<file path="src/rtl/free_list_mp.sv">
// ---------------------------------------------------------------------------
// free_list_mp
//   Multi-port physical-register free list for the rename stage.
//   A circular buffer of free preg tags.  Each cycle up to WIDTH tags can be
//   allocated (dequeued) and up to WIDTH tags can be freed (enqueued).
//   Reset pre-loads every non-architectural preg (NUM_AREGS..NUM_PREGS-1).
//
//   Optional feature, enabled by defining FREE_LIST_CKPT_EN:
//     one head-pointer snapshot for branch-mispredict recovery
//     (ckpt_save / ckpt_restore ports).
//
// Parameters
//   NUM_PREGS  buffer depth = number of physical registers (power of two)
//   NUM_AREGS  number of architectural registers mapped at reset
//   WIDTH      number of dequeue ports = number of enqueue ports (1..4)
//
// Ports
//   clk           clock, all state updates on posedge
//   reset_n       synchronous active-low reset
//   deq_req       per-port allocation request
//   deq_valid     registered, port i was granted in the previous cycle
//   deq_pr        registered packed tags, port i at [i*PW +: PW], 0 if not valid
//   enq_en        per-port free request
//   enq_pr        packed tags being freed, port i at [i*PW +: PW]
//   enq_ack       registered, port i was accepted in the previous cycle
//   free_count    registered number of free tags (0..NUM_PREGS)
//   overflow_err  sticky, set when an enqueue is dropped; cleared by reset
//   ckpt_save     (FREE_LIST_CKPT_EN) snapshot head after this cycle's grants
//   ckpt_restore  (FREE_LIST_CKPT_EN) roll head back to the snapshot
//
// Handshake: deq_req and enq_en are fire-and-forget requests sampled at the
// posedge; there is no ready.  The outcome of a request is reported exactly
// one cycle later on deq_valid / enq_ack for the same port.  A request that
// is not granted (deq) or not accepted (enq) is simply lost and must be
// re-issued by the caller if still wanted.
// ---------------------------------------------------------------------------
module free_list_mp #(
   parameter int NUM_PREGS = 64,
   parameter int NUM_AREGS = 32,
   parameter int WIDTH     = 2,
   localparam int PW       = $clog2(NUM_PREGS)
) (
   input  logic                clk,
   input  logic                reset_n,
   input  logic [WIDTH-1:0]    deq_req,
   output logic [WIDTH-1:0]    deq_valid,
   output logic [WIDTH*PW-1:0] deq_pr,
   input  logic [WIDTH-1:0]    enq_en,
   input  logic [WIDTH*PW-1:0] enq_pr,
   output logic [WIDTH-1:0]    enq_ack,
   output logic [PW:0]         free_count,
   output logic                overflow_err
`ifdef FREE_LIST_CKPT_EN
   ,
   input  logic                ckpt_save,
   input  logic                ckpt_restore
`endif
);

   localparam int CW       = PW + 1;   // count width, holds 0..NUM_PREGS
   localparam int XW       = PW + 2;   // headroom for capacity arithmetic
   localparam int NUM_INIT = NUM_PREGS - NUM_AREGS;

   // ------------------------------------------------------------------
   // State
   // ------------------------------------------------------------------
   logic [PW-1:0]       mem_q [NUM_PREGS];
   logic [PW-1:0]       mem_d [NUM_PREGS];
   logic [PW-1:0]       head_q, head_d;
   logic [PW-1:0]       tail_q, tail_d;
   logic [CW-1:0]       count_q, count_d;
   logic [WIDTH-1:0]    deq_valid_q, deq_valid_d;
   logic [WIDTH*PW-1:0] deq_pr_q, deq_pr_d;
   logic [WIDTH-1:0]    enq_ack_q, enq_ack_d;
   logic                overflow_q, overflow_d;

   logic                restore_i;

`ifdef FREE_LIST_CKPT_EN
   logic [PW-1:0]       ckpt_head_q, ckpt_head_d;
   logic [PW-1:0]       restore_diff;
   logic                save_i;

   assign save_i    = ckpt_save;
   assign restore_i = ckpt_restore;
`else
   assign restore_i = 1'b0;
`endif

   // ------------------------------------------------------------------
   // Next-state logic
   // ------------------------------------------------------------------
   logic [XW-1:0] req_seen;
   logic [XW-1:0] en_seen;
   logic [XW-1:0] n_grant;
   logic [XW-1:0] n_acc;
   logic [XW-1:0] cap;
   logic [XW-1:0] count_ext;
   logic [PW-1:0] rd_ptr;
   logic [PW-1:0] wr_ptr;

   always_comb begin
      mem_d       = mem_q;
      deq_valid_d = '0;
      deq_pr_d    = '0;
      enq_ack_d   = '0;
      overflow_d  = overflow_q;
      req_seen    = '0;
      en_seen     = '0;
      n_grant     = '0;
      n_acc       = '0;
      rd_ptr      = head_q;
      wr_ptr      = tail_q;
      count_ext   = XW'(count_q);

      // Dequeue: the k-th requesting port (in port order) is granted when
      // k <= count at the start of the cycle.  Grants therefore form a
      // prefix of the requesters and take consecutive entries from head.
      // A restore cancels every allocation this cycle.
      for (int i = 0; i < WIDTH; i++) begin
         if (deq_req[i] && !restore_i) begin
            req_seen = req_seen + XW'(1);
            if (req_seen <= count_ext) begin
               deq_valid_d[i]        = 1'b1;
               deq_pr_d[i*PW +: PW]  = mem_q[rd_ptr];
               rd_ptr                = rd_ptr + PW'(1);
               n_grant               = n_grant + XW'(1);
            end
         end
      end

      // Enqueue: slots vacated by this cycle's grants are reusable now,
      // because reads above use the pre-update array (no bypass).
      cap = XW'(NUM_PREGS) - count_ext + n_grant;
      for (int i = 0; i < WIDTH; i++) begin
         if (enq_en[i]) begin
            en_seen = en_seen + XW'(1);
            if (en_seen <= cap) begin
               enq_ack_d[i]  = 1'b1;
               mem_d[wr_ptr] = enq_pr[i*PW +: PW];
               wr_ptr        = wr_ptr + PW'(1);
               n_acc         = n_acc + XW'(1);
            end else begin
               overflow_d = 1'b1;
            end
         end
      end

      head_d  = rd_ptr;
      tail_d  = wr_ptr;
      count_d = CW'(count_ext - n_grant + n_acc);

`ifdef FREE_LIST_CKPT_EN
      ckpt_head_d  = ckpt_head_q;
      restore_diff = wr_ptr - ckpt_head_q;
      if (restore_i) begin
         // Everything from the snapshot up to the new tail is free again.
         // Equal pointers mean either completely full or completely empty;
         // the list cannot become empty by restoring unless it already was.
         head_d = ckpt_head_q;
         if (restore_diff == '0) begin
            count_d = ((count_ext + n_acc) != '0) ? CW'(NUM_PREGS) : '0;
         end else begin
            count_d = CW'(restore_diff);
         end
      end else if (save_i) begin
         ckpt_head_d = rd_ptr;
      end
`endif
   end

   // ------------------------------------------------------------------
   // Registers
   // ------------------------------------------------------------------
   always_ff @(posedge clk) begin
      if (!reset_n) begin
         for (int k = 0; k < NUM_PREGS; k++) begin
            mem_q[k] <= (k < NUM_INIT) ? PW'(NUM_AREGS + k) : '0;
         end
         head_q      <= '0;
         tail_q      <= PW'(NUM_INIT);
         count_q     <= CW'(NUM_INIT);
         deq_valid_q <= '0;
         deq_pr_q    <= '0;
         enq_ack_q   <= '0;
         overflow_q  <= 1'b0;
`ifdef FREE_LIST_CKPT_EN
         ckpt_head_q <= '0;
`endif
      end else begin
         mem_q       <= mem_d;
         head_q      <= head_d;
         tail_q      <= tail_d;
         count_q     <= count_d;
         deq_valid_q <= deq_valid_d;
         deq_pr_q    <= deq_pr_d;
         enq_ack_q   <= enq_ack_d;
         overflow_q  <= overflow_d;
`ifdef FREE_LIST_CKPT_EN
         ckpt_head_q <= ckpt_head_d;
`endif
      end
   end

   assign deq_valid    = deq_valid_q;
   assign deq_pr       = deq_pr_q;
   assign enq_ack      = enq_ack_q;
   assign free_count   = count_q;
   assign overflow_err = overflow_q;

endmodule

</file>
<file path="config.mk">
export PLATFORM = asap7
export DESIGN_NAME = free_list_mp
export DESIGN_NICKNAME = d
export VERILOG_FILES = /design/src/rtl/free_list_mp.sv
export SDC_FILE = /design/constraint.sdc
export NUM_CORES = 1
export LEC_CHECK = 0
export BUFFER_PORTS_ARGS = -buffer_cell BUFx2_ASAP7_75t_R
export CORE_MARGIN = 1.5
export CORE_UTILIZATION = 42
export CORNER = TC
export DETAILED_ROUTE_END_ITERATION = 7
export REMOVE_ABC_BUFFERS = 1
export SYNTH_ARGS = -nofsm -noshare
export SYNTH_HDL_FRONTEND = slang
export SYNTH_SLANG_ARGS = --single-unit
</file>
<file path="constraint.sdc">
# times in ps, capacitances in fF
create_clock -name clk -period 1640 [get_ports clk]
set_input_delay 328 -clock clk [delete_from_list [all_inputs] [get_ports clk]]
set_output_delay 328 -clock clk [all_outputs]
set_load 2 [all_outputs]
</file>
# After elaboration in Yosys (flattened, before gate mapping)
# Cells that the tools add are included.
# classes
reduce_logical	8
n_lt_le_gt_ge	10
muxes	42
bitwise	4
addsub	12
# op_table
op	n
384-bit 2-to-1 mux	4
384-bit bitwise mux	2
6-bit 2-to-1 mux	14
6-bit binary-select mux with 6-bit select	2
6-bit demux with 6-bit select	2
7-bit >= comparator (second input constant)	4
6-bit NOT with 7-bit output	4
6-bit by 1-bit adder with 6-bit output (second input constant)	4
8-bit by 1-bit adder with 8-bit output (second input constant)	3
8-bit 2-to-1 mux	2
7-bit by 1-bit < comparator with 1-bit output (second input constant)	2
1-bit 2-to-1 mux	14
7-bit 2-to-1 mux	2
8-bit adder	1
1-bit by 8-bit <= comparator with 1-bit output (first input constant)	1
8-bit by 7-bit <= comparator with 1-bit output	1
8-bit <= comparator	1
2-bit AND reduction	4
7-bit by 7-bit subtractor with 8-bit output (first input constant)	1
7-bit adder	1
1-bit by 7-bit <= comparator with 1-bit output (first input constant)	1
7-bit subtractor	1
3-bit AND reduction	2
1-bit by 1-bit adder with 2-bit output (second input constant)	1
1-bit logical AND	2
# totals
regBits	420
elab_cells	150
out_inout_bits	24
inputBits	18

# Logic depth before layout (Yosys ltp)
# Gate-level depths: netlist of run 1.
# depth
word_depth	18
mapped_depth	25
depth_no_buf	20

# Worst setup path before layout of run 1
# OpenSTA, ideal clock, no wires.
# synth_timing
kind	input to register
from	input port deq_req[0]
to	register count_q[5] (netlist: free_count[5])
path_buffers	4
path_slack_ps	677.3
cell_stages	24
t_required_ps	1618.4
setup_time_ps	21.6
arrival_ps	941.0
cell_sequence	BUFx2 NAND2x1 AO21x1 BUFx2 OA211x2 NOR2x1 FAx1 OR4x1 AO21x2 BUFx3 OA31x2 BUFx2 NOR2x1 AO21x1 NOR2x1 OAI21x1 FAx1 INVx1 FAx1 INVx1 AND4x1 AO21x1 XNOR2x2 NAND2x1
# synth_via
elab_chain_cells	13
word_cells_on_any_way	17
cone_classes	6 x add/sub; 3 x order compare; 8 x mux
# synth_lines
element	line	source
from (decl)	45	input logic [WIDTH-1:0] deq_req,
1-bit 2-to-1 mux	121	if (deq_req[i] && !restore_i) begin
8-bit by 1-bit adder with 8-bit output	122	req_seen = req_seen + XW'(1);
8-bit by 7-bit <= comparator with 1-bit output	123	if (req_seen <= count_ext) begin
8-bit 2-to-1 mux	123	
8-bit 2-to-1 mux *	121	
8-bit adder	134	cap = XW'(NUM_PREGS) - count_ext + n_grant;
1-bit by 8-bit <= comparator with 1-bit output	138	if (en_seen <= cap) begin
1-bit 2-to-1 mux	138	
1-bit 2-to-1 mux	136	if (enq_en[i]) begin
1-bit by 1-bit adder with 2-bit output	142	n_acc = n_acc + XW'(1);
7-bit 2-to-1 mux	138	
7-bit 2-to-1 mux	136	
7-bit adder *	151	count_d = CW'(count_ext - n_grant + n_acc);
to (signal assigned)	182	count_q <= CW'(NUM_INIT);
to (signal assigned)	194	count_q <= count_d;
to (decl)	71	logic [CW-1:0] count_q, count_d;
# Every way passes the cells marked *; elsewhere a longest branch is shown, timed or not.
# A chain may end at the register's enable or synchronous reset.

# Worst setup path in the final report of run 1
# layout_timing
from	input port deq_req[0]
to	register mem_q[224] in the netlist's numbering
# layout_via
elab_chain_cells	17
word_cells_on_any_way	23
cone_classes	3 x add/sub; 5 x order compare; 13 x mux; 1 x bitwise; 1 x reduce/logical
# layout_lines
element	line	source
1-bit 2-to-1 mux	121	
8-bit by 1-bit adder with 8-bit output	122	
8-bit by 7-bit <= comparator with 1-bit output	123	
8-bit 2-to-1 mux	123	
8-bit 2-to-1 mux *	121	
8-bit adder *	134	
1-bit by 8-bit <= comparator with 1-bit output	138	
6-bit 2-to-1 mux	138	
6-bit 2-to-1 mux	136	
6-bit NOT with 7-bit output (not written as such)	140	mem_d[wr_ptr] = enq_pr[i*PW +: PW];
7-bit >= comparator (not written as such) / 7-bit by 1-bit < comparator with 1-bit output (equally long branches)	140	
1-bit logical AND (not written as such)	140	
6-bit 2-to-1 mux (not written as such)	140	
6-bit demux with 6-bit select	140	
384-bit bitwise mux	140	
384-bit 2-to-1 mux	138	
384-bit 2-to-1 mux *	136	
to (signal, indexed assignment)	178	mem_q[k] <= (k < NUM_INIT) ? PW'(NUM_AREGS + k) : '0;
to (signal assigned)	191	mem_q <= mem_d;
to (decl)	67	logic [PW-1:0] mem_q [NUM_PREGS];
# Marked as above.

==> flow_metrics.env, run 1 <==
export IMPL_status="finished, violations left"
export IMPL_violations="max-slew violations"
export IMPL_grt_max_degree=169
export IMPL_portBuffers=41
export IMPL_routed_via_density=10.5
export IMPL_p_leak_nw=428
export IMPL_critPathKind="input port to flop"
export IMPL_hold_buffers=0
export IMPL_final_util_pct=42.1
export IMPL_dieArea_sq_um=1300
export IMPL_placed_cell_area_sq_um=441
export IMPL_drv_slew=116
export IMPL_fin_worst_skew_ps=15.6
export IMPL_wirelength_mm=16.5
export IMPL_setup_violations_final=0
export IMPL_dp_hpwl_mm=10.1
export IMPL_rsz0062_at_grt="no"
export IMPL_drt_initial_drc_count=1822
export IMPL_die_w_um=36.0
export IMPL_dp_cells=3840
export IMPL_grt_overflow=0
export IMPL_synth_avg_cell_area_sq_um=0.117
export IMPL_post_cts_setup_buffers=0
export IMPL_n_fill_cell=5528
export IMPL_grt_pass1_wl_mm=22.5
export IMPL_reg2reg_depth=11
export IMPL_cts_buffers=27
export IMPL_postSynthCellCount=3901
export IMPL_hp_start="mem_q[242]"
export IMPL_die_h_um=36.0
export IMPL_regToRegEndpoint="mem_q[224]"
export IMPL_drcViolationCount=0
export IMPL_timing_setup_tns_ps=0
export IMPL_clk_pin_slew_ps=17
export IMPL_finalCritPeriodShare_pct=54.1
export IMPL_yosysUniqueCellTypes=46
export IMPL_diodes=0
export IMPL_synth_seq_area_share_pct=26.7
export IMPL_drive_gt1_share_pct=26.4
export IMPL_clk_path_buf_depth=3
export IMPL_cts_root_buffer="BUFx8"
export IMPL_fin_ws_ps=752
export IMPL_cts_sinks=420
export IMPL_hp_class="flop to flop"
export IMPL_ys_flop_type="DFFHQNx1"
export IMPL_wl_per_cell_um=4.23
export IMPL_startpoint_type="input port"
export IMPL_final_cell_area_sq_um=454
export IMPL_min_period_ps=888
export IMPL_fin_nets=3589
export IMPL_final_hold_violation_count=0
export IMPL_place_congestion=0.637
export IMPL_multi_input_area_sq_um=290
export IMPL_cts_tree="done"
export IMPL_end_kind="flop"
export IMPL_grt_pass1_vias=32400
export IMPL_cp_required_ps=1721
export IMPL_clock_latency_ps=107
export IMPL_powerDensity_nw_per_um2=2410
export IMPL_row_count=121
export IMPL_area_growth_pct=-0.853
export IMPL_critPathMaxFanout=41
export IMPL_ir_worst_vdd_mv=1.00
export IMPL_max_slew_margin_pct=-51.0
export IMPL_firstDrtPassIters=6
export IMPL_htree_levels=1
export IMPL_tightest_slew_ps=483
export IMPL_gr_usage_all_layers_pct=14.2
export IMPL_arrival_ps=969
export IMPL_drv_cap=0
export IMPL_async_flop_share_pct=0
export IMPL_reg2reg_from="free_count[3]"
export IMPL_cp_startpoint="deq_req[0]"
export IMPL_endpoint="mem_q[224]"
export IMPL_core_area_sq_um=1080
export IMPL_initial_utilization_pct=42.5
export IMPL_drtAntennaViolNets=0
export IMPL_timing_fmax_ghz=1.13
export IMPL_pin_count=42
export IMPL_seq_area_sq_um=123
export IMPL_dp_slack_ps=671
export IMPL_syn_area_sq_um=458
export IMPL_layoutNonFillerInstCount=3890
export IMPL_ff2ff_setup_slack_ps=850
export IMPL_ys_seq_elements=420
export IMPL_post_cts_resized=0
export IMPL_ys_warn_count=1
export IMPL_via_count=40700
-- worst min-delay path by stage --
stage	end	slack, ps	cells past startpoint
after floorplan	mem_q[291]	66	2
after global placement	mem_q[242]	69	2
after detailed placement	mem_q[242]	69	2
after CTS	mem_q[242]	69	2
after global routing	mem_q[244]	71	2
final	mem_q[242]	70	2
-- worst max-delay path: stages --
cell     delay, ps
BUFx2           26
NAND2x1         12
AO21x1          42
OA211x2         52
NOR2x1          15
FAx1            30
OR4x1           50
AO21x2          49
OA21x2          56
XNOR2x1         88
AND2x2          98
AO221x1         53
OA211x2         28
-- logic make-up after synthesis --
kind of cell    share of synthesized area, %
compound gates                          37.5
xor+xnor                               0.882
fa+ha+maj                              0.236
buf+inv                                 10.0
flops                                   26.7
simple gates                            24.6
-- report_power, final --
part	leakage (nW)	internal, mW	switching, mW	total, mW
sequential	91.6	0.319	0.0149	0.334
clock	19.7	0.159	0.124	0.283
combinational	317	0.199	0.276	0.475
total	428	0.677	0.415	1.09
-- metrics by stage --
stage | hold slack (ps) | power, mW
2_1_floorplan | 65.6 | 0.789
3_3_place_gp | 69.1 | 0.803
3_5_place_dp | 69.3 | 0.804
4_1_cts | 69.2 | 1.08
5_1_grt | 71.2 | 1.11
6_report | 69.6 | 1.09
-- placed cells by master (no fill, tap or decap), drive strengths merged, types with 58 or more instances in the layout --
cell type	netlist	routed
OR3	220	220
AOI211	58	58
AND2	150	150
NAND2	355	355
AO21	362	362
AO221	254	254
NOR2	223	223
AND3	223	223
AO32	81	81
OA21	115	115
BUF	449	129
INV	278	284
OA211	449	449
DFFHQN	420	420
-- flip-flops by register name, indices dropped and copies added (netlist names) --
register,count
overflow_err,1
free_count,7
deq_pr,12
deq_valid,2
enq_ack,2
tail_q,6
mem_q,384
head_q,6
-- routing by layer --
layer	vias up	routed length, um	track usage (%)
M1	13700	-	-
M2	22300	5630	33.7
M5	17	592	3.10
M7	-	30	0.233
M3	4307	7580	27.7
M6	6	23	0.121
M4	364	2600	4.85
-- synth_stat cells, types with 80 or more instances --
master,number,area (sq um)
AND2x2,147,12.9
AND3x1,223,19.5
AO21x1,361,31.6
AO221x1,254,37.0
AO32x1,80,9.33
BUFx2,401,29.2
DFFHQNx1,420,122
INVx1,278,12.2
NAND2x1,352,30.8
NOR2x1,223,19.5
OA211x2,449,52.4
OA21x2,115,11.7
OR3x1,219,19.2
-- area by class of cell --
cell class                      instances  area share [%]
Timing Repair Buffer                   86            1.80
Clock inverter                          6           0.128
Inverter                              278            2.70
Multi-Input combinational cell       2754            63.8
Sequential cell                       420            27.0
Tap cell                              303            1.95
Clock buffer                           43            2.67
Note: power is estimated with default switching activity, not from simulation.
==> run 2: changes to the inputs <==
- clock period: 1640 -> 770 ps (I/O delays scaled with it)
==> run 2 against run 1 <==
Critical path type is now flop to flop; critical endpoint is now mem_q[30]; clock skew shrank 3.9 ps; the run still ends with max-slew violations unresolved; power grew 110%; largest cell class unchanged; sequential cell count did not move; worst setup slack lost 670 ps; worst hold slack worse by 1.8 ps; sequential share of layout area decreased by 0.25 points; design area up 0.94%; die area unchanged.
==> flow_metrics.env, run 2 (synthesized netlist as in run 1, its figures left out) <==
export IMPL_status="finished, violations left"
export IMPL_violations="max-slew violations"
export IMPL_dieArea_sq_um=1300
export IMPL_pin_count=42
export IMPL_cp_cell_sequence="AND4x2, NAND2x1, OA211x2, NOR2x1, FAx1, OR4x1, AO21x2, OA21x2, XNOR2x1, AND2x2, NAND2x1, OA211x2"
export IMPL_finalCritPeriodShare_pct=89.0
export IMPL_dr_wl_m4_mm=2.67
export IMPL_worstHoldEndpoint="mem_q[269]"
export IMPL_powerDensity_nw_per_um2=5100
export IMPL_wirelength_mm=16.4
export IMPL_p_switching_uw=900
export IMPL_total_power_mw=2.34
export IMPL_via_count=40600
export IMPL_cts_buffers=26
export IMPL_reg2reg_depth=12
export IMPL_final_cell_area_sq_um=459
export IMPL_drt_initial_drc_count=1760
export IMPL_cp_required_ps=858
export IMPL_clk_pin_slew_ps=18
export IMPL_htree_levels=1
export IMPL_pwr_share_seq_pct=30.5
export IMPL_diodes=0
export IMPL_layoutNonFillerInstCount=3925
export IMPL_dp_hpwl_mm=10.4
export IMPL_rsz0062_at_grt="no"
export IMPL_power_frac_clock_pct=25.7
export IMPL_fin_worst_skew_ps=11.7
export IMPL_grt_overflow=0
export IMPL_hp_start="mem_q[269]"
export IMPL_hp_class="flop to flop"
export IMPL_final_hold_violation_count=0
export IMPL_drtAntennaViolNets=0
export IMPL_slowest_stage="DFFHQNx1"
export IMPL_dp_cells=3877
export IMPL_clock_latency_ps=106
export IMPL_gr_usage_all_layers_pct=14.2
export IMPL_crit_path_max_incr_delay_ps=82
export IMPL_regToRegEndpoint="mem_q[30]"
export IMPL_ir_worst_vdd_mv=2.13
export IMPL_cts_sinks=420
export IMPL_hold_buffers=0
export IMPL_hold_ws_ps=67.9
export IMPL_grt_pass1_wl_mm=22.4
export IMPL_placed_cell_area_sq_um=445
export IMPL_min_period_ps=685
export IMPL_share_comb_of_total_power_pct=43.8
export IMPL_routed_via_density=10.3
export IMPL_critPathMaxFanout=47
export IMPL_post_cts_resized=0
export IMPL_setup_violations_final=0
export IMPL_core_area_sq_um=1080
export IMPL_reg2reg_from="free_count[3]"
export IMPL_grt_pass1_vias=32300
export IMPL_ff2ff_setup_slack_ps=85
export IMPL_n_fill_cell=5603
export IMPL_cts_tree="done"
export IMPL_cts_root_buffer="BUFx8"
export IMPL_whs_path_depth=2
export IMPL_fin_nets=3624
export IMPL_arrival_ps=774
export IMPL_critPathKind="flop to flop"
export IMPL_fin_ws_ps=84.6
export IMPL_largest_reg_flops=384
export IMPL_power_share_switching_pct=38.5
export IMPL_intPower_mw=1.44
export IMPL_die_w_um=36.0
export IMPL_startpoint_type="flop"
export IMPL_drv_cap=0
export IMPL_dp_slack_ps=33.8
export IMPL_layout_common_cells="OA211x2, DFFHQNx1, AO21x1"
export IMPL_p_leak_nw=436
export IMPL_drive_gt1_share_pct=27.1
export IMPL_wl_per_cell_um=4.19
export IMPL_drv_slew=40
export IMPL_tightest_slew_ps=335
export IMPL_firstDrtPassIters=8
export IMPL_portBuffers=41
export IMPL_timing_fmax_ghz=1.46
export IMPL_mostFrequentLayoutCell="OA211x2"
export IMPL_drcViolationCount=0
export IMPL_post_cts_setup_buffers=0
export IMPL_initial_utilization_pct=42.5
export IMPL_regMostFlops="mem_q"
export IMPL_row_count=121
export IMPL_max_slew_margin_pct=-4.62
export IMPL_clk_path_buf_depth=3
export IMPL_drt_m2_wl_mm=5.67
export IMPL_dr_wl_m3_mm=7.68
export IMPL_grt_max_degree=174
export IMPL_end_kind="flop"
export IMPL_area_growth_pct=0.0827
export IMPL_die_h_um=36.0
export IMPL_place_congestion=0.656
-- run 2: power by group through the flow --
stage          registers (mW)  logic [mW]  clock network [mW]
2_1_floorplan           0.783       0.832                   0
3_3_place_gp            0.736       0.988                   0
3_5_place_dp            0.736       0.989                   0
4_1_cts                 0.713       0.992               0.597
5_1_grt                 0.712        1.04               0.618
6_report                0.713        1.03               0.602
-- run 2: critical path: cells and delay by family, from the launching register on --
kind / cells / cell delay [ps]
AND/OR/NAND/NOR: 6 / 286
AO/OA/AOI/OAI: 4 / 179
adder cells (fa/ha/maj): 1 / 26
XOR/XNOR: 1 / 59
flip-flops: 1 / 82
-- run 2: worst max path at each step --
stage,to,from,depth (start not counted)
floorplan,deq_pr[9],head_q[1],8
global placement,free_count[5],deq_req[0],21
detailed placement,free_count[5],deq_req[0],21
CTS,free_count[5],free_count[3],20
global route,free_count[5],free_count[3],20
finish,mem_q[30],free_count[3],12
-- run 2: cell type report --
class	instances	area (sq um)	area share, %
sequential	420	123	26.7
inverter	278	12.2	2.67
multi-input combinational	2754	290	63.2
clock buffer	35	11.4	2.49
clock inverter	13	1.82	0.397
tap	303	8.84	1.93
timing repair buffer	122	12.0	2.61
-- run 2: layer usage --
layer,global-route usage [%],share of wire (%),up-vias
M7,0.144,0.12,-
M1,-,-,13800
M6,0.0653,0.079,4
M5,2.12,2.4,12
M4,4.68,16,355
M2,34.0,34,22300
M3,28.3,47,4228
-- run 2: stage by stage --
stage / setup TNS [ps] / utilization, %
global placement: 0 / 41.3
global route: 0 / 42.5
CTS: 0 / 42.5
floorplan: -26853 / -
detailed placement: 0 / 41.3
finish: 0 / 42.5
==> run 3: changes to the inputs <==
- CORE_UTILIZATION: 42 -> 39
==> run 3 against run 2 <==
The flow now finishes without violations; sequential share of layout area about the same; sequential power about the same; critical path depth up 2; utilization down 3.1 points; design area about the same; final cell count up 0.56%; wire length up 0.38%; clock-buffer cell count up 9; global-route usage down 0.80 points; combinational power about the same; critical endpoint is now mem_q[326]; largest cell class unchanged.
==> flow_metrics.env, run 3 (synthesized netlist as in run 1, its figures left out) <==
export IMPL_timing_fmax_ghz=1.48
export IMPL_mostFrequentLayoutCell="OA211x2"
export IMPL_clk_pin_slew_ps=20
export IMPL_cts_root_buffer="BUFx8"
export IMPL_critPathKind="flop to flop"
export IMPL_power_share_switching_pct=38.2
export IMPL_cts_tree="done"
export IMPL_final_hold_violation_count=0
export IMPL_place_congestion=0.639
export IMPL_intPower_mw=1.43
export IMPL_cpLargestDelayFamily="simple AND/OR/NAND/NOR gates"
export IMPL_cp_cell_sequence="AND4x2, NAND2x1, OA211x2, NOR2x1, FAx1, OR4x1, AO21x2, BUFx3, OA21x2, XNOR2x1, BUFx3, AND2x2, NAND2x1, OA211x2"
export IMPL_htree_levels=1
export IMPL_drv_cap=0
export IMPL_hp_class="flop to flop"
export IMPL_clock_latency_ps=106
export IMPL_worstHoldEndpoint="mem_q[245]"
export IMPL_hold_buffers=0
export IMPL_drv_slew=0
export IMPL_timing_setup_tns_ps=0
export IMPL_core_area_sq_um=1160
export IMPL_firstDrtPassIters=5
export IMPL_drive_gt1_share_pct=27.3
export IMPL_min_period_ps=676
export IMPL_post_cts_setup_buffers=0
export IMPL_cp_buffers_inverters=2
export IMPL_cts_sinks=420
export IMPL_wl_per_cell_um=4.18
export IMPL_p_switching_uw=886
export IMPL_multi_input_area_sq_um=290
export IMPL_finalCritPeriodShare_pct=87.8
export IMPL_dieArea_sq_um=1390
export IMPL_p_leak_nw=436
export IMPL_fin_nets=3633
export IMPL_via_count=40800
export IMPL_layoutNonFillerInstCount=3947
export IMPL_regToRegEndpoint="mem_q[326]"
export IMPL_slowest_stage="DFFHQNx1"
export IMPL_wirelength_mm=16.5
export IMPL_gr_usage_all_layers_pct=13.4
export IMPL_end_kind="flop"
export IMPL_diodes=0
export IMPL_whs_path_depth=2
export IMPL_powerDensity_nw_per_um2=5050
export IMPL_critPathMaxFanout=35
export IMPL_drcViolationCount=0
export IMPL_routed_via_density=10.3
export IMPL_ff2ff_setup_slack_ps=94
export IMPL_status="completed"
export IMPL_grt_pass1_vias=32600
export IMPL_setup_violations_final=0
export IMPL_pwr_share_seq_pct=30.6
export IMPL_grt_pass1_wl_mm=22.6
export IMPL_seq_area_sq_um=123
export IMPL_max_slew_margin_pct=19.0
export IMPL_tightest_slew_ps=259
export IMPL_final_util_pct=39.4
export IMPL_ir_worst_vdd_mv=1.93
export IMPL_post_cts_resized=0
export IMPL_n_fill_cell=5799
export IMPL_largest_reg_flops=384
export IMPL_portBuffers=41
export IMPL_initial_utilization_pct=39.3
export IMPL_layout_common_cells="OA211x2, DFFHQNx1, AO21x1"
export IMPL_share_comb_of_total_power_pct=44.2
export IMPL_fin_worst_skew_ps=12.8
export IMPL_grt_max_degree=134
export IMPL_regMostFlops="mem_q"
export IMPL_drtAntennaViolNets=0
export IMPL_cts_buffers=27
export IMPL_arrival_ps=768
export IMPL_reg2reg_depth=14
export IMPL_pin_count=42
export IMPL_dp_hpwl_mm=10.7
export IMPL_die_w_um=37.3
export IMPL_power_frac_clock_pct=25.2
export IMPL_rsz0062_at_grt="no"
export IMPL_crit_path_max_incr_delay_ps=81
export IMPL_row_count=126
export IMPL_die_h_um=37.3
export IMPL_dp_cells=3896
export IMPL_drt_initial_drc_count=1723
export IMPL_reg2reg_from="free_count[3]"
export IMPL_clk_path_buf_depth=3
export IMPL_cp_required_ps=862
export IMPL_area_growth_pct=0.175
export IMPL_hp_start="mem_q[245]"
export IMPL_startpoint_type="flop"
export IMPL_grt_overflow=0
run 3: cell count changes in the layout (fill, tap and decap cells not counted), sizes merged:
cell	change
BUF	+17
INV	-5
CKINVDC	-3
run 3: layout make-up:
class | instances | share of cell area, %
Sequential cell | 420 | 26.7
Inverter | 278 | 2.67
Clock buffer | 44 | 2.57
Clock inverter | 5 | 0.0921
Timing Repair Buffer | 130 | 2.83
Tap cell | 316 | 2.01
Multi-Input combinational cell | 2754 | 63.1
run 3: worst register-to-register path: cells and delay by family, from the launching register on:
family                     cells  stage delay (ps)
and+or+nand+nor                6              264
AOI/OAI and AO/OA              4              150
DFF                            1               81
buffers and inverters          2               78
xor gates and xnor gates       1               61
adders and majority gates      1               29
run 3: how the worst max path moves through the flow:
stage                   from  slack [ps]  cells past startpoint          to
3_3_place_gp      deq_req[0]          47                     15  mem_q[325]
3_5_place_dp      deq_req[0]          44                     15  mem_q[328]
5_1_grt        free_count[3]          69                     14  mem_q[326]
6_report       free_count[3]          94                     14  mem_q[326]
4_1_cts        free_count[3]         107                     14  mem_q[326]
2_1_floorplan      head_q[1]       -1732                      8   deq_pr[9]
run 3: power groups by stage:
| stage | clock network [mW] | logic, mW | registers [mW] |
|---|---|---|---|
| floorplan | 0 | 0.832 | 0.783 |
| global placement | 0 | 0.995 | 0.733 |
| detailed placement | 0 | 0.995 | 0.733 |
| CTS | 0.581 | 0.997 | 0.712 |
| global route | 0.600 | 1.04 | 0.710 |
| finish | 0.584 | 1.03 | 0.710 |
run 3: stage by stage:
| stage | cell area [sq um] | total power, mW | hold WS (ps) | setup WS, ps |
|---|---|---|---|---|
| 3_5_place_dp | 446 | 1.73 | 68.3 | 43.8 |
| 5_1_grt | 459 | 2.35 | 71.2 | 69.0 |
| 4_1_cts | 458 | 2.29 | 68.5 | 107 |
| 3_3_place_gp | 446 | 1.73 | 68.5 | 46.6 |
| 2_1_floorplan | 424 | 1.61 | 65.6 | -1732 |
| 6_report | 459 | 2.32 | 69.2 | 94.1 |
run 3: layer usage:
metal | track usage, % | wire length, um | up-vias
M4 | 4.02 | 2590 | 346
M6 | 0.0576 | 9 | 2
M2 | 31.8 | 5640 | 22500
M3 | 26.7 | 7740 | 4232
M5 | 2.51 | 508 | 8
M1 | - | - | 13800
M7 | 0.131 | 18 | -
